The PDK used here is IHP SG13G2 with a modified .lib file: the timing, capacitance and power values were changed, while the .lef, .gds and wire RC files are unchanged. All results below are for the modified .lib, and differ from what the original PDK gives.

$ cat src/rtl/cc_pin_conditioner.sv
// rtl/cc_pin_conditioner.sv - CC pin synchronizer, deglitch filter, idle tracking and channel select
// Optional per-channel glitch counters compiled in with CC_GLITCH_CNT_EN.
module cc_pin_conditioner #(
  parameter int NUM_CH      = 2,
  parameter int SYNC_STAGES = 2,
  parameter int FILT_LEN    = 2,
  parameter int IDLE_CYC    = 2700
) (
  input  logic                                         clk,
  input  logic                                         rst_n,
  input  logic [NUM_CH-1:0]                            cc_pin,
  output logic [NUM_CH-1:0]                            cc_filt,
  output logic [NUM_CH-1:0]                            cc_act,
  output logic                                         sel_vld,
  output logic [((NUM_CH > 1) ? $clog2(NUM_CH) : 1)-1:0] sel_ch,
  output logic                                         cc_out
`ifdef CC_GLITCH_CNT_EN
  ,
  output logic [NUM_CH*16-1:0]                         glitch_cnt
`endif
);

  localparam int SW = (NUM_CH > 1) ? $clog2(NUM_CH) : 1;
  localparam int CW = (FILT_LEN > 1) ? $clog2(FILT_LEN) : 1;
  localparam int TW = $clog2(IDLE_CYC + 1);

  typedef enum logic {ST_FREE = 1'b0, ST_LOCK = 1'b1} state_t;

  logic [NUM_CH-1:0] r_sync [SYNC_STAGES];
  logic [CW-1:0]     r_cnt  [NUM_CH];
  logic [NUM_CH-1:0] r_filt;
  logic [TW-1:0]     r_tmr  [NUM_CH];
  logic [NUM_CH-1:0] r_act;
  state_t            r_state;
  logic              r_sel_vld;
  logic [SW-1:0]     r_sel_ch;

  logic [NUM_CH-1:0] w_s;
  logic [NUM_CH-1:0] w_edge;
  logic [TW-1:0]     w_tmr_nxt [NUM_CH];
  logic [SW-1:0]     w_low;
  logic              w_sel_idle;
  logic              w_sel_filt;

  assign w_s = r_sync[SYNC_STAGES-1];

  // A filtered edge is the cycle the filter accepts a new level.
  always_comb begin
    w_edge = '0;
    for (int i = 0; i < NUM_CH; i++) begin
      w_edge[i] = (w_s[i] != r_filt[i]) && (r_cnt[i] == CW'(FILT_LEN - 1));
      if (w_edge[i])
        w_tmr_nxt[i] = TW'(IDLE_CYC);
      else if (r_tmr[i] != '0)
        w_tmr_nxt[i] = r_tmr[i] - TW'(1);
      else
        w_tmr_nxt[i] = '0;
    end
  end

  always_comb begin
    w_low = '0;
    for (int i = NUM_CH - 1; i >= 0; i--) begin
      if (w_edge[i])
        w_low = SW'(i);
    end
  end

  always_comb begin
    w_sel_idle = 1'b0;
    w_sel_filt = 1'b0;
    for (int i = 0; i < NUM_CH; i++) begin
      if (r_sel_ch == SW'(i)) begin
        w_sel_idle = (w_tmr_nxt[i] == '0);
        w_sel_filt = r_filt[i];
      end
    end
  end

  always_ff @(posedge clk) begin
    if (!rst_n) begin
      for (int k = 0; k < SYNC_STAGES; k++)
        r_sync[k] <= '0;
    end else begin
      r_sync[0] <= cc_pin;
      for (int k = 1; k < SYNC_STAGES; k++)
        r_sync[k] <= r_sync[k-1];
    end
  end

  always_ff @(posedge clk) begin
    if (!rst_n) begin
      r_filt <= '0;
      r_act  <= '0;
      for (int i = 0; i < NUM_CH; i++) begin
        r_cnt[i] <= '0;
        r_tmr[i] <= '0;
      end
    end else begin
      for (int i = 0; i < NUM_CH; i++) begin
        if (w_s[i] == r_filt[i]) begin
          r_cnt[i] <= '0;
        end else if (r_cnt[i] == CW'(FILT_LEN - 1)) begin
          r_filt[i] <= w_s[i];
          r_cnt[i]  <= '0;
        end else begin
          r_cnt[i] <= r_cnt[i] + CW'(1);
        end
        r_tmr[i] <= w_tmr_nxt[i];
        r_act[i] <= (w_tmr_nxt[i] != '0);
      end
    end
  end

  // Release always passes through FREE; only a fresh edge can re-lock.
  always_ff @(posedge clk) begin
    if (!rst_n) begin
      r_state   <= ST_FREE;
      r_sel_vld <= 1'b0;
      r_sel_ch  <= '0;
    end else begin
      case (r_state)
        ST_FREE: begin
          if (|w_edge) begin
            r_state   <= ST_LOCK;
            r_sel_vld <= 1'b1;
            r_sel_ch  <= w_low;
          end
        end
        ST_LOCK: begin
          if (w_sel_idle) begin
            r_state   <= ST_FREE;
            r_sel_vld <= 1'b0;
          end
        end
        default: begin
          r_state   <= ST_FREE;
          r_sel_vld <= 1'b0;
        end
      endcase
    end
  end

`ifdef CC_GLITCH_CNT_EN
  logic [15:0] r_gcnt [NUM_CH];

  always_ff @(posedge clk) begin
    if (!rst_n) begin
      for (int i = 0; i < NUM_CH; i++)
        r_gcnt[i] <= '0;
    end else begin
      for (int i = 0; i < NUM_CH; i++) begin
        if ((w_s[i] == r_filt[i]) && (r_cnt[i] != '0) && (r_gcnt[i] != 16'hFFFF))
          r_gcnt[i] <= r_gcnt[i] + 16'd1;
      end
    end
  end

  always_comb begin
    glitch_cnt = '0;
    for (int i = 0; i < NUM_CH; i++)
      glitch_cnt[i*16 +: 16] = r_gcnt[i];
  end
`endif

  assign cc_filt = r_filt;
  assign cc_act  = r_act;
  assign sel_vld = r_sel_vld;
  assign sel_ch  = r_sel_ch;
  assign cc_out  = r_sel_vld & w_sel_filt;

endmodule
$ cat config.mk
export PLATFORM = ihp-sg13g2
export DESIGN_NAME = cc_pin_conditioner
export DESIGN_NICKNAME = d
export VERILOG_FILES = /design/src/rtl/cc_pin_conditioner.sv
export SDC_FILE = /design/constraint.sdc
export NUM_CORES = 1
export LEC_CHECK = 0
export ABC_AREA = 0
export BUFFER_PORTS_ARGS = -buffer_cell sg13g2_buf_4
export CORE_ASPECT_RATIO = 1.4
export CORE_MARGIN = 20
export CORE_UTILIZATION = 50
export DETAILED_ROUTE_END_ITERATION = 10
export LIB_FILES = /design/modified/sg13g2_stdcell_typ_1p20V_25C.lib
export PLACE_DENSITY_LB_ADDON = 0.12
export SYNTH_ARGS = -nofsm -noshare
export SYNTH_HDL_FRONTEND = slang
export SYNTH_SLANG_ARGS = --single-unit
export TNS_END_PERCENT = 30
$ cat constraint.sdc
create_clock -name clk -period 2.9 [get_ports clk]
set_input_delay 0.435 -clock clk [delete_from_list [all_inputs] [get_ports clk]]
set_output_delay 0.435 -clock clk [all_outputs]
set_load 0.01 [all_outputs]
$ cat ihp-sg13g2_excerpts/config.mk
# Some lines of ihp-sg13g2/config.mk
# A value set with ?= is a default, which the design's own settings replace.
export DONT_USE_CELLS += \
sg13g2_lgcp_1 \
sg13g2_sighold \
sg13g2_slgcp_1 \
sg13g2_dfrbp_2
export MIN_ROUTING_LAYER    ?= Metal2
export MAX_ROUTING_LAYER    ?= Metal5
$ cat ihp-sg13g2_excerpts/tech.lef
# Some lines of ihp-sg13g2/lef/sg13g2_tech.lef
LAYER Metal1
  TYPE ROUTING ;
  DIRECTION HORIZONTAL ;
  PITCH 0.42 ;
  WIDTH 0.16 ;
END Metal1
LAYER Metal2
  TYPE ROUTING ;
  DIRECTION VERTICAL ;
  PITCH 0.48 ;
  WIDTH 0.20 ;
END Metal2
LAYER Metal3
  TYPE ROUTING ;
  DIRECTION HORIZONTAL ;
  PITCH 0.42 ;
  WIDTH 0.20 ;
END Metal3
LAYER Metal4
  TYPE ROUTING ;
  DIRECTION VERTICAL ;
  PITCH 0.48 ;
  WIDTH 0.20 ;
END Metal4
LAYER Metal5
  TYPE ROUTING ;
  DIRECTION HORIZONTAL ;
  PITCH 0.42 ;
  WIDTH 0.20 ;
END Metal5
# Some lines of ihp-sg13g2/lef/sg13g2_stdcell.lef
SITE CoreSite
  CLASS CORE ;
  SIZE 0.48 BY 3.78 ;
END CoreSite
$ cat ihp-sg13g2_excerpts/setRC.tcl
# Some lines of ihp-sg13g2/setRC.tcl
# kohm/um and pF/um, for estimates until the routed wires are extracted.
set_layer_rc -layer Metal2 -resistance 2.53519E-03 -capacitance 1.69121E-04
set_layer_rc -layer Metal3 -resistance 1.54329E-03 -capacitance 1.82832E-04
set_layer_rc -layer Metal4 -resistance 6.31424E-04 -capacitance 1.66454E-04
set_layer_rc -layer Metal5 -resistance 6.84051E-04 -capacitance 8.57431E-05
set_wire_rc -signal -resistance 2.07259E-03 -capacitance 1.73072E-04
set_wire_rc -clock -resistance 2.48603E-03 -capacitance 1.44812E-04
$ cat ihp-sg13g2_excerpts/modified/cells.lib
/* modified .lib (not the original values) */
/* Excerpt of the modified library that the flow read. It holds, for a selection of cell families,
   the type with the most instances after synthesis of the first run. Some cells of the worst setup
   path after layout of the first run are included. Delay tables are given for some arcs of that
   path, cut to the rows and columns near its slews and loads. Where several tables fit an arc's
   edges, the slowest sets its delay; tables that set no delay on this path are left out. The other
   tables are samples, cut to their first index points. Other cells, attributes and tables are
   omitted. */
/* /design/modified/sg13g2_stdcell_typ_1p20V_25C.lib (modified) */
library (sg13g2_stdcell_typ_1p20V_25C) {
  delay_model : table_lookup;
  capacitive_load_unit (1,pf);
  leakage_power_unit : "1pW";
  time_unit : "1ns";
  voltage_unit : "1V";
  nom_voltage : 1.2;
  power_lut_template (POWER_7x7ds1) {
    variable_1 : input_transition_time;
    variable_2 : total_output_net_capacitance;
  }
  lu_table_template (TIMING_DELAY_7x7ds1) {
    variable_1 : input_net_transition;
    variable_2 : total_output_net_capacitance;
  }
  power_lut_template (passive_POWER_7x1ds1) {
    variable_1 : input_transition_time;
  }
  cell (sg13g2_a21o_1) {
    area : 12.7008;
    pin (X) {
      direction : "output";
      function : "((A1*A2)+B1)";
      max_capacitance : 0.3;
      timing () {
        related_pin : "B1";
        timing_sense : positive_unate;
        timing_type : combinational;
        when : "(A1 * !A2)";
        cell_rise (TIMING_DELAY_7x7ds1) {
          index_1 ("0.0186, 0.0966, 0.174");
          index_2 ("0.001, 0.0234");
          values ( \
            "0.0740515, 0.166855", \
            "0.121728, 0.216716", \
            "0.15148, 0.249735" \
          );
        }
      }
    }
    pin (A1) {
      direction : "input";
      capacitance : 0.00220124;
    }
    pin (A2) {
      direction : "input";
      capacitance : 0.00227395;
    }
    pin (B1) {
      direction : "input";
      capacitance : 0.00213162;
    }
  }
  cell (sg13g2_a21oi_1) {
    area : 9.072;
    cell_leakage_power : 231.244;
    pin (Y) {
      direction : "output";
      function : "!((A1*A2)+B1)";
      max_capacitance : 0.3;
    }
    pin (A1) {
      direction : "input";
      capacitance : 0.00244128;
    }
    pin (A2) {
      direction : "input";
      capacitance : 0.00247009;
    }
    pin (B1) {
      direction : "input";
      capacitance : 0.00233141;
    }
  }
  cell (sg13g2_and2_1) {
    area : 9.072;
    cell_leakage_power : 191.278;
    pin (X) {
      direction : "output";
      function : "(A*B)";
      max_capacitance : 0.3;
      timing () {
        related_pin : "A";
        timing_sense : positive_unate;
        timing_type : combinational;
        cell_rise (TIMING_DELAY_7x7ds1) {
          index_1 ("0.0186, 0.0966");
          index_2 ("0.001, 0.0234");
          values ( \
            "0.0603307, 0.122925", \
            "0.0896234, 0.153103" \
          );
        }
      }
      internal_power () {
        related_pin : "B";
        rise_power (POWER_7x7ds1) {
          index_1 ("0.0186, 0.0966");
          index_2 ("0.001, 0.0234, 0.039");
          values ( \
            "0.0121578, 0.012784, 0.0127876", \
            "0.0117742, 0.0123348, 0.0124847" \
          );
        }
      }
    }
    pin (A) {
      direction : "input";
      capacitance : 0.00279682;
    }
    pin (B) {
      direction : "input";
      capacitance : 0.00278973;
    }
  }
  cell (sg13g2_buf_2) {
    area : 9.072;
    cell_leakage_power : 388.506;
    pin (X) {
      direction : "output";
      function : "A";
      max_capacitance : 0.6;
      timing () {
        related_pin : "A";
        timing_sense : positive_unate;
        timing_type : combinational;
        cell_rise (TIMING_DELAY_7x7ds1) {
          index_1 ("0.0186, 0.0966");
          index_2 ("0.001, 0.0468");
          values ( \
            "0.0510222, 0.114844", \
            "0.0850926, 0.149898" \
          );
        }
      }
    }
    pin (A) {
      direction : "input";
      capacitance : 0.00269784;
    }
  }
  cell (sg13g2_dfrbpq_1) {
    area : 48.9888;
    cell_leakage_power : 750.459;
    pin (Q) {
      direction : "output";
      function : "IQ";
      max_capacitance : 0.3;
      timing () {
        related_pin : "CLK";
        timing_sense : non_unate;
        timing_type : rising_edge;
        cell_fall (TIMING_DELAY_7x7ds1) {
          index_1 ("0.0186, 0.0966");
          index_2 ("0.001, 0.0234");
          values ( \
            "0.208285, 0.282309", \
            "0.259057, 0.333252" \
          );
        }
      }
    }
    pin (CLK) {
      direction : "input";
      capacitance : 0.00293586;
      internal_power () {
        rise_power (passive_POWER_7x1ds1) {
          index_1 ("0.0186, 0.0966, 0.174");
          values ( \
            "0.0132562, 0.0127926, 0.0128243" \
          );
        }
      }
    }
    pin (D) {
      direction : "input";
      capacitance : 0.0015048;
    }
    pin (RESET_B) {
      direction : "input";
      capacitance : 0.00539186;
    }
    ff (IQ,IQN) {
      clear : "RESET_B'";
      clocked_on : "CLK";
      next_state : "D";
    }
  }
  cell (sg13g2_inv_1) {
    area : 5.4432;
    cell_leakage_power : 141.757;
    pin (Y) {
      direction : "output";
      function : "!(A)";
      max_capacitance : 0.3;
      timing () {
        related_pin : "A";
        timing_sense : negative_unate;
        timing_type : combinational;
        cell_rise (TIMING_DELAY_7x7ds1) {
          index_1 ("0.0186, 0.0966");
          index_2 ("0.001, 0.0234, 0.039");
          values ( \
            "0.0197421, 0.081501, 0.123012", \
            "0.0382401, 0.122284, 0.165448" \
          );
        }
      }
    }
    pin (A) {
      direction : "input";
      capacitance : 0.00278143;
    }
  }
  cell (sg13g2_mux2_1) {
    area : 18.144;
    cell_leakage_power : 401.533;
    pin (X) {
      direction : "output";
      function : "(!S*A0)+(S*A1)";
      max_capacitance : 0.3;
      timing () {
        related_pin : "A0";
        timing_sense : positive_unate;
        timing_type : combinational;
        cell_rise (TIMING_DELAY_7x7ds1) {
          index_1 ("0.0186, 0.0966");
          index_2 ("0.001, 0.0234");
          values ( \
            "0.0964255, 0.182619", \
            "0.13977, 0.226369" \
          );
        }
      }
    }
    pin (A0) {
      direction : "input";
      capacitance : 0.00239127;
    }
    pin (A1) {
      direction : "input";
      capacitance : 0.00248076;
    }
    pin (S) {
      direction : "input";
      capacitance : 0.00434327;
    }
  }
  cell (sg13g2_nand2_1) {
    area : 7.2576;
    cell_leakage_power : 150.304;
    pin (Y) {
      direction : "output";
      function : "!(A*B)";
      max_capacitance : 0.3;
    }
    pin (A) {
      direction : "input";
      capacitance : 0.00213559;
    }
    pin (B) {
      direction : "input";
      capacitance : 0.00220381;
    }
  }
  cell (sg13g2_nand3_1) {
    area : 9.072;
    pin (Y) {
      direction : "output";
      function : "!(A*B*C)";
      max_capacitance : 0.3;
      timing () {
        related_pin : "A";
        timing_sense : negative_unate;
        timing_type : combinational;
        cell_fall (TIMING_DELAY_7x7ds1) {
          index_1 ("0.174, 0.3294, 0.6408, 1.263");
          index_2 ("0.001, 0.0234");
          values ( \
            "0.0873459, 0.257376", \
            "0.110309, 0.317431", \
            "0.143665, 0.409723", \
            "0.191399, 0.542551" \
          );
        }
      }
    }
    pin (A) {
      direction : "input";
      capacitance : 0.00213103;
    }
    pin (B) {
      direction : "input";
      capacitance : 0.00222702;
    }
    pin (C) {
      direction : "input";
      capacitance : 0.00220459;
    }
  }
  cell (sg13g2_nor2_1) {
    area : 7.2576;
    cell_leakage_power : 126.873;
    pin (Y) {
      direction : "output";
      function : "!(A+B)";
      max_capacitance : 0.3;
    }
    pin (A) {
      direction : "input";
      capacitance : 0.00310149;
    }
    pin (B) {
      direction : "input";
      capacitance : 0.00297744;
    }
  }
  cell (sg13g2_nor3_1) {
    area : 9.072;
    pin (Y) {
      direction : "output";
      function : "!(A+B+C)";
      max_capacitance : 0.3;
      timing () {
        related_pin : "C";
        timing_sense : negative_unate;
        timing_type : combinational;
        cell_rise (TIMING_DELAY_7x7ds1) {
          index_1 ("0.174, 0.3294");
          index_2 ("0.001, 0.0234");
          values ( \
            "0.140741, 0.460845", \
            "0.174368, 0.548173" \
          );
        }
      }
    }
    pin (A) {
      direction : "input";
      capacitance : 0.0030712;
    }
    pin (B) {
      direction : "input";
      capacitance : 0.00308271;
    }
    pin (C) {
      direction : "input";
      capacitance : 0.00295674;
    }
  }
  cell (sg13g2_o21ai_1) {
    area : 9.072;
    cell_leakage_power : 245.682;
    pin (Y) {
      direction : "output";
      function : "!((A1+A2)*B1)";
      max_capacitance : 0.3;
      timing () {
        related_pin : "A1";
        timing_sense : negative_unate;
        timing_type : combinational;
        cell_fall (TIMING_DELAY_7x7ds1) {
          index_1 ("0.0186, 0.0966, 0.174");
          index_2 ("0.001, 0.0234, 0.039");
          values ( \
            "0.0676603, 0.206421, 0.3009", \
            "0.10689, 0.25777, 0.352933", \
            "0.131234, 0.301195, 0.400117" \
          );
        }
      }
      internal_power () {
        related_pin : "B1";
        rise_power (POWER_7x7ds1) {
          index_1 ("0.0186, 0.0966, 0.174");
          index_2 ("0.001, 0.0234");
          values ( \
            "0.00201958, 0.00263202", \
            "0.00183669, 0.00235055", \
            "0.00201351, 0.00217805" \
          );
        }
      }
    }
    pin (A1) {
      direction : "input";
      capacitance : 0.00337155;
    }
    pin (A2) {
      direction : "input";
      capacitance : 0.0033406;
    }
    pin (B1) {
      direction : "input";
      capacitance : 0.00320963;
    }
  }
  cell (sg13g2_or4_1) {
    area : 14.5152;
    cell_leakage_power : 244.495;
    pin (X) {
      direction : "output";
      function : "(A+B+C+D)";
      max_capacitance : 0.3;
      timing () {
        related_pin : "A";
        timing_sense : positive_unate;
        timing_type : combinational;
        cell_rise (TIMING_DELAY_7x7ds1) {
          index_1 ("0.0186, 0.0966, 0.174");
          index_2 ("0.001, 0.0234");
          values ( \
            "0.0682255, 0.138563", \
            "0.111736, 0.181919", \
            "0.141803, 0.213233" \
          );
        }
      }
    }
    pin (A) {
      direction : "input";
      capacitance : 0.00253609;
    }
    pin (B) {
      direction : "input";
      capacitance : 0.00244721;
    }
    pin (C) {
      direction : "input";
      capacitance : 0.0024151;
    }
    pin (D) {
      direction : "input";
      capacitance : 0.00233464;
    }
  }
  cell (sg13g2_tiehi) {
    area : 7.2576;
    cell_leakage_power : 150.972;
    pin (L_HI) {
      direction : "output";
      function : "1";
    }
  }
  cell (sg13g2_xor2_1) {
    area : 14.5152;
    cell_leakage_power : 369.634;
    pin (X) {
      direction : "output";
      function : "(A^B)";
      max_capacitance : 0.3;
      timing () {
        related_pin : "A";
        timing_sense : non_unate;
        timing_type : combinational;
        cell_rise (TIMING_DELAY_7x7ds1) {
          index_1 ("0.0186, 0.0966");
          index_2 ("0.001, 0.0234");
          values ( \
            "0.0804549, 0.261214", \
            "0.119655, 0.306561" \
          );
        }
      }
    }
    pin (A) {
      direction : "input";
      capacitance : 0.00413659;
    }
    pin (B) {
      direction : "input";
      capacitance : 0.00369764;
    }
  }
}
The following results are with the modified .lib, not the original.
# Yosys cells after proc, flatten, opt, wreduce, memory -nomap -nowiden
# Memory sizes are Yosys's and may differ from the RTL's.
# Cells that the tools add are included.
# totals
memories	3
ramBits	30
regBits	7
elab_cells	94
# op_classes
n_eq_ne	6
bitwise	14
n_mux	48
n_reduce_logical	13
add_sub_neg	4
# memory_table
memory	depth	width	read_ports	rd_ports_with_merged_regs	wr	line_no	rtl
r_tmr	2	12	2	0	2	32	logic [TW-1:0] r_tmr [NUM_CH];
r_sync	2	2	2	0	2	29	logic [NUM_CH-1:0] r_sync [SYNC_STAGES];
r_cnt	2	1	2	0	2	30	logic [CW-1:0] r_cnt [NUM_CH];
# op_table
op	n
$mux 12	6
$reduce_bool 12->1	4
$mux 1	38
$logic_not 12->1	2
$sub 12x1->12 const B	2
$or 1x1->1	10
$reduce_and 2->1	4
$mux 2	2
$pmux 1 s2	2
$not 1->1	3
$add 1x1->1 const B	2
$eq 1x1->1	2
$logic_and 1x1->1	2
$ne 1x1->1	2
$ne 2x1->1 const B	1
$ne 2x2->1 const B	1
$reduce_or 2->1	1
$and 1x1->1	1

# Depth between registers and ports, before layout
# Gate-level depths: netlist of the first run.
# depth
ltp_word	7
depth_mapped	6

# Worst setup path before layout of the first run
# OpenSTA, ideal clock, no wires.
# synth_path
path_kind	reg2reg
startpoint	memory r_tmr[0][1] (netlist bit)
endpoint	memory r_tmr[0][9] (netlist bit)
arrival_ns	1.189
path_buffers	0
required_time_ns	2.725
stages_incl_launch_ff	6
setup_ns	0.175
setup_slack_ns	1.536
cell_sequence	dfrbpq_1 > or4_1 > nor4_2 > nand2b_1 > a221oi_1 > nor2b_1
# synth_lines
element	line_no
from (decl)	32

# The excerpt's cells in the synthesized netlist of the first run
# synth_cells_by_type
cell	n	area_um2
dfrbpq_1	37	1812.6
and2_1	17	154.2
o21ai_1	15	136.1
nor2_1	15	108.9
a21oi_1	9	81.6
xor2_1	7	101.6
nor3_1	7	63.5
nand2_1	7	50.8
mux2_1	5	90.7
inv_1	4	21.8
or4_1	3	43.5
buf_2	2	18.1
nand3_1	2	18.1
a21o_1	1	12.7
tiehi	1	7.3
types not in the excerpt (12)	35	384.7
all cells	167	3106.3

# Slew, load and delay along the final worst setup path of the first run
# Extracted parasitics: loads include the wires, and delays are computed at the effective capacitance, not at the whole load.
# layout_launch
path_kind	reg2reg
launch_clk_at_ns	0.1996
# layout_arcs
cell	pins	edges	input_wire_delay_ns	input_slew_ns	output_load_pF	arc_delay_ns	t_out_ns
dfrbpq_1	CLK -> Q	rise -> fall	0.0000	0.0384	0.0148	0.2668	0.4664
nor4_1	A -> Y	fall -> rise	0.0002	0.0722	0.0162	0.4584	0.9250
nand3_1	A -> Y	rise -> fall	0.0002	0.4762	0.0132	0.2535	1.1787
nor3_1	C -> Y	fall -> rise	0.0002	0.2043	0.0034	0.1827	1.3616
a21o_1	B1 -> X	rise -> rise	0.0000	0.1614	0.0087	0.1801	1.5417
o21ai_1	A1 -> Y	rise -> fall	0.0001	0.0713	0.0038	0.1127	1.6545
# layout_capture
arrival_ns	1.6546
required_time_ns	2.9268
setup_slack_ns	1.2722

The following results are with the modified .lib, not the original.
==> run metrics, run 1 <==
status=finished, final reports clean; initial antenna violation count=0; worst-path cell chain=nor4_1 -> nand3_1 -> nor3_1 -> a21o_1 -> o21ai_1; Worst-Skew Late Latency=0.20 ns; die height=about 130 microns; top cell type's share of synthesized area=58.4%; core footprint=0.00576 sq mm; # Post-CTS Setup Buffers=0; clock sink count=37; # Taps=0; #FFs+latches synth=37; crit path capture type=register; Die W=107 microns; Tot GR Track Use=around 4.6%; final setup vio count=0; Syn Inst Count=167; DRT Pass-1 Iters=4; largest net degree at the start of global routing=9; worst-path fanout max=4; period utilization=56.1%; number of diodes=0; post-placement cell count=between 200 and 250; f_max=614 MHz; grt total ovfl=0; via count=1,198; Vias/cell=5.35; final worst path period need=1.63 ns; CP arrival=1.65 ns; Power per Cell Area=524 mW/mm^2; fin nets=227; max-slew violations=0; gp weighted congestion=0.476; Rows=23; Slew @ Worst Pin=0.476 ns; Syn Area/Cell=roughly 19 sq um; Clk pin slew, worst setup/hold paths=approximately 0.040 ns; final cell count without fillers=224; htree depth=3; sum of negative setup slack=0 ns; critical path class=reg -> reg; Hold Path Class=reg -> reg; CTS Buffer Depth=2; Crit path max-delay family=simple AND/OR/NAND/NOR gates; sequential fraction of the synthesis area=58.4%; CP peak stage delay=0.46 ns; peak supply drop=5.25 mV; Startpoint Class=register; max-fanout violation count=0; slowest CP cell=nor4_1; Post-CTS Resized=0; # port buffers=10; Leakage=338 nW; Hold Fails Final Rpt=0; final core utilization=approximately 63%; Buf/Inv on CP=0; Ports=11; CTS tree=done; drt drc=0; number of global-route vias before repair=1,180; synthesized area=0.00311 sq mm; wire per inst=19.1 microns; Final Skew=0.00446 ns; Distinct cells, synth=27; CTS buffer count=9; Yosys Warn Count=1; Post-DRT Antenna Nets=0; root buffer cell=buf_4; Max-slew headroom=81.0%; hold buffer count at CTS=0; Initial Util=53.9%; layout cell share with drive strength beyond 1=9.38%; largest cells by area after synthesis=dfrbpq_1 58%, and2_1 5.0%, o21ai_1 4.4%; first-pass GRT wire length=7.00 mm; Worst Path Required=around 2.9 ns; HPWL after detailed placement=3.28 mm; DRT iter0 DRCs=67; Area Growth Syn to Fin=17.5%; Die Area=0.0142 sq mm; cell taking the most area after synthesis=dfrbpq_1; RSZ-0062 raised after global routing=no; DRT Wirelength=between 4 and 5 mm; Max Cap Viol=0
where the power goes:
| part | internal [mW] | total, mW | switching [mW] |
|---|---|---|---|
| clock | 0.137 | 0.252 | 0.115 |
| combinational | 0.301 | 0.530 | 0.229 |
| sequential | 1.06 | 1.13 | 0.0741 |
final cells by class:
class	instances	area, sq um
repair buffers	13	167
fillers	313	2110
inverters	4	21.8
flip-flops and latches	37	1810
tie cells	37	269
multi-input cells	121	1230
clock buffers	9	131
clock inverters	3	16.3
flip-flops by register name, indices dropped and copies added, names as in the netlist:
name and cells:
r_sync 4, r_tmr 24, cc_act 2, r_state 1, r_cnt 2, cc_filt 2
sel_vld 1, sel_ch 1
metrics by stage:
step / worst slack [ns] / power, mW / hold slack [ns] / area [sq um]
6_report: 1.27 / 1.91 / 0.333 / 3650
5_1_grt: 1.12 / 2.01 / 0.344 / 3650
4_1_cts: 1.28 / 1.92 / 0.336 / 3650
3_5_place_dp: 1.30 / 1.67 / 0.323 / 3500
3_3_place_gp: 1.27 / 1.65 / 0.316 / 3500
2_1_floorplan: 1.54 / 1.56 / 0.312 / 3370
cells in the final DEF (no fill, tap or decap), drive strengths merged, types with 9 or more instances in the layout:
cell and count:
a21oi 9, and2 17, buf 22, dfrbpq 37, nor2 15, nor2b 11
o21ai 15, tiehi 37
worst paths after layout:
check	start	to	slack (ns)	cells past startpoint
worst max-delay path	r_tmr[0][8]	r_state	1.27	5
worst min register to register	r_sync[0][0]	r_sync[0][2]	0.33	1
worst max register to register	r_tmr[0][8]	r_state	1.27	5
worst min-delay path	r_sync[0][0]	r_sync[0][2]	0.33	1
logic make-up after synthesis:
family	count (synthesis)	synth area share (%)
XOR/XNOR	11	5.14
AND/OR/NAND/NOR	79	23.7
flip-flops	37	58.4
other	1	0.234
buffers and inverters	8	1.75
multiplexers	5	2.92
AO/OA/AOI/OAI	26	7.89
synth_stat cells:
master    number
nand3b_1       3
and2_1        17
and4_1         1
xor2_1         7
buf_2          2
nor4_2         1
buf_1          2
a21o_1         1
nor2b_1       11
tiehi          1
nor3_1         7
nand3_1        2
a21oi_1        9
nor4_1         5
or2_1          2
inv_1          4
nor2_1        15
nand2b_1       3
mux2_1         5
o21ai_1       15
a221oi_1       1
or2_2          1
or4_1          3
dfrbpq_1      37
xnor2_1        4
nand2_1        7
or3_1          1
routing by layer:
layer   wire (microns)  vias to the layer above  global-route usage (%)
Metal1               -                      673                       -
Metal2            2720                      517                    13.8
Metal3            1500                        8                    5.72
Metal4              42                        0                       0
Metal5               0                        -                       0
Power figures use the tool's default switching activity.
==> run 2: changes to the inputs <==
--- a/config.mk
+++ b/config.mk
@@ -5,7 +5,7 @@
 export SDC_FILE = /design/constraint.sdc
 export NUM_CORES = 1
 export LEC_CHECK = 0
-export ABC_AREA = 0
+export ABC_AREA = 1
 export BUFFER_PORTS_ARGS = -buffer_cell sg13g2_buf_4
 export CORE_ASPECT_RATIO = 1.4
 export CORE_MARGIN = 20
==> constraint.sdc (replaced) <==
create_clock -name clk -period 1.3 [get_ports clk]
set_input_delay 0.195 -clock clk [delete_from_list [all_inputs] [get_ports clk]]
set_output_delay 0.195 -clock clk [all_outputs]
set_load 0.01 [all_outputs]
The following results are with the modified .lib, not the original.
==> run 2 against run 1 <==
The run now ends with negative setup slack unresolved. Register-to-register slack got worse by 1.8 ns. Utilization increased by 6.6 points. Highest routed layer unchanged. Final area increased by 39%. Sequential cell count unchanged. Synthesized cell count increased by 81%. Synthesized area increased by 24%. Critical path type unchanged.
==> run metrics, run 2 <==
fin nets=436 (+92%); R2R setup slack=-0.49 ns (-1.76 ns); Tot GR Track Use=5.90% (+1.3 points); sum of negative setup slack=-4.79 ns (-4.79 ns); largest cells by area after synthesis=dfrbpq_1 47%, nand2_1 18%, inv_1 11%; RSZ-0062 raised after global routing=yes; PnR Total Power=5.65 mW (+200%); # port buffers=10 (unchanged); slowest CP cell=dfrbpq_2; Hold Path Depth=3 (+2); Clk pin slew, worst setup/hold paths=0.04 ns (about the same); Yosys Warn Count=1 (unchanged); ys flop type=dfrbpq_1; gp weighted congestion=0.464 (-2.6%); stages on the worst setup path=20 (+15); initial antenna violation count=0 (unchanged); f_max=559 MHz (-9.0%); Worst Path Required=1.36 ns (-1.57 ns); number of diodes=0 (unchanged); Comb pwr share=47.4% (+20 points); final setup vio count=27 (+27); post-synthesis mux area share=0% (-2.9 points); Slew @ Worst Pin=0.164 ns (-0.312 ns); Seq pwr share=42.5% (-17 points); DRT iter0 DRCs=111 (+66%); root buffer cell=buf_4; Die W=114 microns (+7.1%); status=finished, violations left; wire per inst=14.1 microns (-26%); first-pass GRT wire length=10.5 mm (+51%); top cell type's share of synthesized area=47.1% (-11 points); Max-slew headroom=93.4% (+12 points); Power per Cell Area=1110 mW/mm^2 (+110%); critical path class=reg -> reg; core footprint=0.00726 sq mm (+26%); #FFs+latches synth=37 (unchanged); drt drc=0 (unchanged); synth cell count leaders=94 x nand2_1, 79 x inv_1, 39 x nand3_1, 37 x dfrbpq_1, 11 x nand4_1; die height=144 microns (+7.9%); DRT Pass-1 Iters=4 (unchanged); final cell count without fillers=433 (+93%); largest family of logic cells by synthesized area=simple AND/OR/NAND/NOR gates; worst hold endpoint=r_sync[0][1]; crit path capture type=register; max-slew violations=0 (unchanged); largest net degree at the start of global routing=9 (unchanged); via count=1,968 (+64%); XOR/XNOR Fraction of Synth Area=1.51% (-3.6 points); peak supply drop=13.1 mV (+150%); grt total ovfl=0 (unchanged); register bank with the most flops=r_tmr; Worst-Skew Late Latency=0.21 ns (about the same); final setup margin=-0.489 ns (-1.76 ns); reg2reg start=r_tmr[0][12]; failing checks=negative setup slack; post-synthesis simple-gate area fraction=34.5% (+11 points); Leakage=374 nW (+11%); Finished Cell Area=0.00509 sq mm (+39%); Initial Util=53.0% (-0.92 points); Rows=26 (+13%); Vias/cell=4.55 (-15%); Distinct cells, synth=22 (-19%); Syn Area/Cell=12.7 sq um (-32%); Ports=11 (unchanged); cell taking the most area after synthesis=dfrbpq_1; Post-DRT Antenna Nets=0 (unchanged); Compound-Gate Fraction of Synth Area=1.27% (-6.6 points); max reg flops=24 (unchanged); synthesized area=0.00385 sq mm (+24%); Syn Inst Count=303 (+81%); hold buffer count at CTS=0 (unchanged); Die Area=0.0164 sq mm (+16%); worst-path cell chain=inv_2 -> nand3_1 -> inv_1 -> nand4_1 -> inv_1 -> nand4_1 -> inv_1 -> nand4_1 -> buf_4 -> buf_8 -> nand2_2 -> nand2_2 -> inv_2 -> nand3_1 -> inv_1 -> nand4_1 -> nand2_1 -> nand2_2 -> nand3_1 -> nand2_2; CTS Buffer Depth=2 (unchanged); Clk pwr share=10.1% (-3.1 points); HPWL after detailed placement=4.62 mm (+41%); max-fanout violation count=0 (unchanged); # Taps=0 (unchanged); Hold Path Class=in -> reg; Final Skew=0.00565 ns (+0.00119 ns); Crit path max-delay family=simple AND/OR/NAND/NOR gates; layout cell share with drive strength beyond 1=19.4% (+10 points); worst-path fanout max=7 (+3); sw frac=28.9% (+7.1 points); most common cell after layout, fill and taps aside=inv_1; Max Cap Viol=0 (unchanged); CP peak stage delay=0.26 ns (-0.20 ns); CTS buffer count=9 (unchanged); worst reg2reg path endpoint=sel_vld; Int Pwr=4.02 mW (+170%); sequential fraction of the synthesis area=47.1% (-11 points); CP arrival=1.85 ns (+0.20 ns); number of global-route vias before repair=1,886 (+60%); sw power=1.64 mW (+290%); Post-DP Area=0.00465 sq mm (+33%); launch point of the worst hold path=cc_pin[1]; htree depth=3 (unchanged); DRT Wirelength=6.12 mm (+43%); Hold Fails Final Rpt=0 (unchanged); top-count cell post-synth=nand2_1; Startpoint Class=register; Buf/Inv on CP=8 (+8); Area Growth Syn to Fin=32.0%; post-placement cell count=402 (+90%); final worst path period need=1.79 ns (+0.162 ns); clock sink count=37 (unchanged); r2r worst-path depth=20 (+15); Setup WS pre-CTS=-0.511 ns (-1.81 ns); CTS tree=done; Largest regs=r_tmr x24, r_sync x4; period utilization=138% (+82 points); commonest cells after routing, fill and taps aside=75 x inv_1, 73 x nand2_1, 69 x buf_1
## run 2: tightest hold or removal path, cell delays in order
cell     delay [ns]
buf_4          0.05
nand2_1        0.03
inv_1          0.02
## run 2: metrics by stage
stage,hold WS [ns],utilization [%]
6_report,0.137,70.0
5_1_grt,0.126,70.0
4_1_cts,0.132,68.8
3_5_place_dp,0.315,64.0
3_3_place_gp,0.309,64.0
2_1_floorplan,0.290,-
## run 2: kinds of logic after synthesis
logic type / Yosys count
xor gates and xnor gates: 4
other: 1
AOI/OAI and AO/OA: 5
and+or+nand+nor: 161
buffers and inverters: 95
DFF: 37
## run 2: how the worst max path moves through the flow
stage | start | endpoint | slack, ns
after floorplan | r_tmr[0][0] | sel_vld | -0.35
after global placement | r_tmr[0][12] | sel_vld | -0.50
after detailed placement | r_tmr[0][12] | sel_vld | -0.51
after CTS | r_tmr[0][13] | sel_vld | -0.45
after global routing | r_tmr[0][12] | sel_vld | -0.77
final | r_tmr[0][12] | sel_vld | -0.49
## run 2: power groups by stage
stage | Clock, mW | Combinational, mW | Sequential (mW)
after global routing | 0.637 | 3.02 | 2.42
final | 0.569 | 2.68 | 2.41
after floorplan | 0 | 1.41 | 2.41
after CTS | 0.592 | 2.52 | 2.41
after global placement | 0 | 2.10 | 2.42
after detailed placement | 0 | 2.13 | 2.42
## run 2: repair_timing
item                       CTS  global route
resized for setup           26            15
pin swaps                    7             6
setup endpoints to repair   28            28
gates cloned                 0             0
setup buffers               14            10
## run 2: cell type report
type	instances	area [sq um]
flip-flops and latches	37	1820
tie cells	37	269
multi-input cells	170	1520
inverters	87	508
clock inverters	3	16.3
repair buffers	90	820
fillers	379	2180
clock buffers	9	131
## run 2: layer usage
layer	GRT usage [%]	part of all wire (%)	vias up	wire length, microns
Metal5	0	0	-	0
Metal4	0	3.7	0	227
Metal3	7.21	31	38	1900
Metal2	17.7	65	783	3990
Metal1	-	-	1147	-
==> run 3: changes to the inputs <==
--- a/config.mk
+++ b/config.mk
@@ -13,6 +13,7 @@
 export DETAILED_ROUTE_END_ITERATION = 10
 export LIB_FILES = /design/modified/sg13g2_stdcell_typ_1p20V_25C.lib
 export PLACE_DENSITY_LB_ADDON = 0.12
+export RECOVER_POWER = 50
 export SYNTH_ARGS = -nofsm -noshare
 export SYNTH_HDL_FRONTEND = slang
 export SYNTH_SLANG_ARGS = --single-unit
The following results are with the modified .lib, not the original.
==> run 3 against run 2 <==
The run still ends with negative setup slack unresolved. First-iteration DRC count increased by 3.6%. Power barely moved. Register-to-register slack is essentially flat. Clock skew about the same. Sequential share of layout area rose by 0.051 points.
==> run metrics, run 3 (same netlist as run 2, synthesis figures left out) <==
Setup WS pre-CTS=-0.511 ns (unchanged); critical path class=reg -> reg; Initial Util=53.0% (unchanged); Slew @ Worst Pin=0.164 ns (-0.00000620 ns); worst-path fanout max=7 (unchanged); layout cell share with drive strength beyond 1=18.7% (-0.69 points); Hold Fails Final Rpt=0 (unchanged); # port buffers=10 (unchanged); DRT Pass-1 Iters=4 (unchanged); drt drc=0 (unchanged); Hold Path Depth=3 (unchanged); Die Area=0.0164 sq mm (unchanged); period utilization=138% (+0.60 points); Die W=114 microns (unchanged); Worst-Skew Late Latency=0.21 ns (about the same); fill count=380 (+0.26%); multi-input logic area=0.00152 sq mm (unchanged); status=finished, violations left; Buf/Inv on CP=8 (unchanged); number of diodes=0 (unchanged); via count=1,970 (+0.10%); CTS tree=done; core footprint=0.00726 sq mm (unchanged); stages on the worst setup path=20 (unchanged); RSZ-0062 raised after global routing=yes; clock sink count=37 (unchanged); Vias/cell=4.55 (+0.10%); CTS Buffer Depth=2 (unchanged); final setup margin=-0.497 ns (-0.00777 ns); final setup vio count=28 (+3.7%); # Taps=0 (unchanged); Worst Path Required=1.36 ns (about the same); PnR Total Power=5.65 mW (about the same); register bank with the most flops=r_tmr; r2r worst-path depth=20 (unchanged); Area Growth Syn to Fin=31.8%; slowest CP cell=dfrbpq_2; die height=144 microns (unchanged); Leakage=374 nW (about the same); Post-DRT Antenna Nets=0 (unchanged); CP peak stage delay=0.26 ns (about the same); grt Metal4 use=0% (unchanged); fin nets=436 (unchanged); initial antenna violation count=0 (unchanged); CP arrival=1.85 ns (about the same); post-placement cell count=402 (unchanged); final core utilization=69.9% (-0.10 points); Int Pwr=4.01 mW (about the same); largest net degree at the start of global routing=9 (unchanged); grt Metal3 use=7.21% (unchanged); max-fanout violation count=0 (unchanged); root buffer cell=buf_4; final worst path period need=1.80 ns (+0.00777 ns); Comb pwr share=47.4% (about the same); commonest cells after routing, fill and taps aside=75 x inv_1, 73 x nand2_1, 70 x buf_1; crit path capture type=register; CTS buffer count=9 (unchanged); Max-slew headroom=93.4% (about the same); Clk pin slew, worst setup/hold paths=0.04 ns (about the same); failing checks=negative setup slack; Clk pwr share=10.1% (about the same); worst-path cell chain=inv_2 -> nand3_1 -> inv_1 -> nand4_1 -> inv_1 -> nand4_1 -> inv_1 -> nand4_1 -> buf_4 -> buf_8 -> nand2_2 -> nand2_2 -> inv_2 -> nand3_1 -> inv_1 -> nand4_1 -> nand2_1 -> nand2_2 -> nand3_1 -> nand2_2; Metal2 Usage GRT=17.7% (unchanged); max-slew violations=0 (unchanged); peak supply drop=13.1 mV (about the same); Max Cap Viol=0 (unchanged); Largest regs=r_tmr x24, r_sync x4; DRT Wirelength=6.14 mm (+0.31%); R2R setup slack=-0.50 ns (about the same); Crit path max-delay family=simple AND/OR/NAND/NOR gates; sw power=1.64 mW (+0.22%); busiest grt layer=Metal2; Startpoint Class=register; f_max=556 MHz (-0.43%); htree depth=3 (unchanged); max reg flops=24 (unchanged); HPWL after detailed placement=4.62 mm (unchanged); number of global-route vias before repair=1,886 (unchanged); FF+latch area=0.00182 sq mm (unchanged); final cell count without fillers=433 (unchanged); DRT iter0 DRCs=115 (+3.6%); most common cell after layout, fill and taps aside=inv_1; Hold Path Class=in -> reg; Tot GR Track Use=5.90% (unchanged); Power per Cell Area=1110 mW/mm^2 (+0.16%); first-pass GRT wire length=10.5 mm (unchanged); wire per inst=14.2 microns (+0.31%); Final Skew=0.00581 ns (+0.000159 ns); sw frac=29.0% (+0.060 points); grt total ovfl=0 (unchanged); Seq pwr share=42.5% (about the same); Ports=11 (unchanged); gp weighted congestion=0.464 (unchanged); Rows=26 (unchanged)
run 3: changes by cell type in the layout (fill, tap and decap cells not counted), sizes merged:
cell,before,now
buf,99,97
dlygate4sd2,0,2
run 3: worst paths after layout:
check | start | to
worst min register to register | r_sync[0][0] | r_sync[0][2]
worst max register to register | r_tmr[0][12] | sel_vld
worst max-delay path | r_tmr[0][12] | sel_vld
worst min-delay path | cc_pin[1] | r_sync[0][1]
run 3: worst min-delay path, cell delays in order:
cell,delay (ns)
buf_4,0.05
nand2_1,0.03
inv_1,0.02
run 3: metal layers:
metal / share of wire [%] / vias up / wire length, microns
Metal1: - / 1147 / -
Metal2: 66 / 784 / 4020
Metal3: 31 / 39 / 1900
Metal4: 3.5 / 0 / 215
Metal5: 0 / - / 0
run 3: area by class of cell:
class / instances / share of cell area (%)
tie: 37 / 5.29
inverter: 87 / 10.0
timing repair buffer: 90 / 16.0
sequential: 37 / 35.8
clock buffer: 9 / 2.57
multi-input combinational: 170 / 30.0
clock inverter: 3 / 0.322
run 3: what timing repair did:
action	in CTS	in global routing
hold buffers	0	0
pin swaps	7	6
cloned	0	0
setup buffers	14	10
resized for setup	26	15
setup endpoints to repair	28	28
run 3: metrics by stage:
step	TNS, ns	hold WS [ns]	instance area [sq um]
after floorplan	-1.16	0.290	4120
after global placement	-3.86	0.309	4650
after detailed placement	-4.31	0.315	4650
after CTS	-4.15	0.132	5000
after global routing	-9.81	0.126	5080
final	-4.89	0.137	5080
run 3: power by group through the flow:
stage	clock, mW	combinational, mW	sequential [mW]
after floorplan	0	1.41	2.41
after global placement	0	2.10	2.42
after detailed placement	0	2.13	2.42
after CTS	0.592	2.52	2.41
after global routing	0.637	3.02	2.42
final	0.569	2.68	2.41
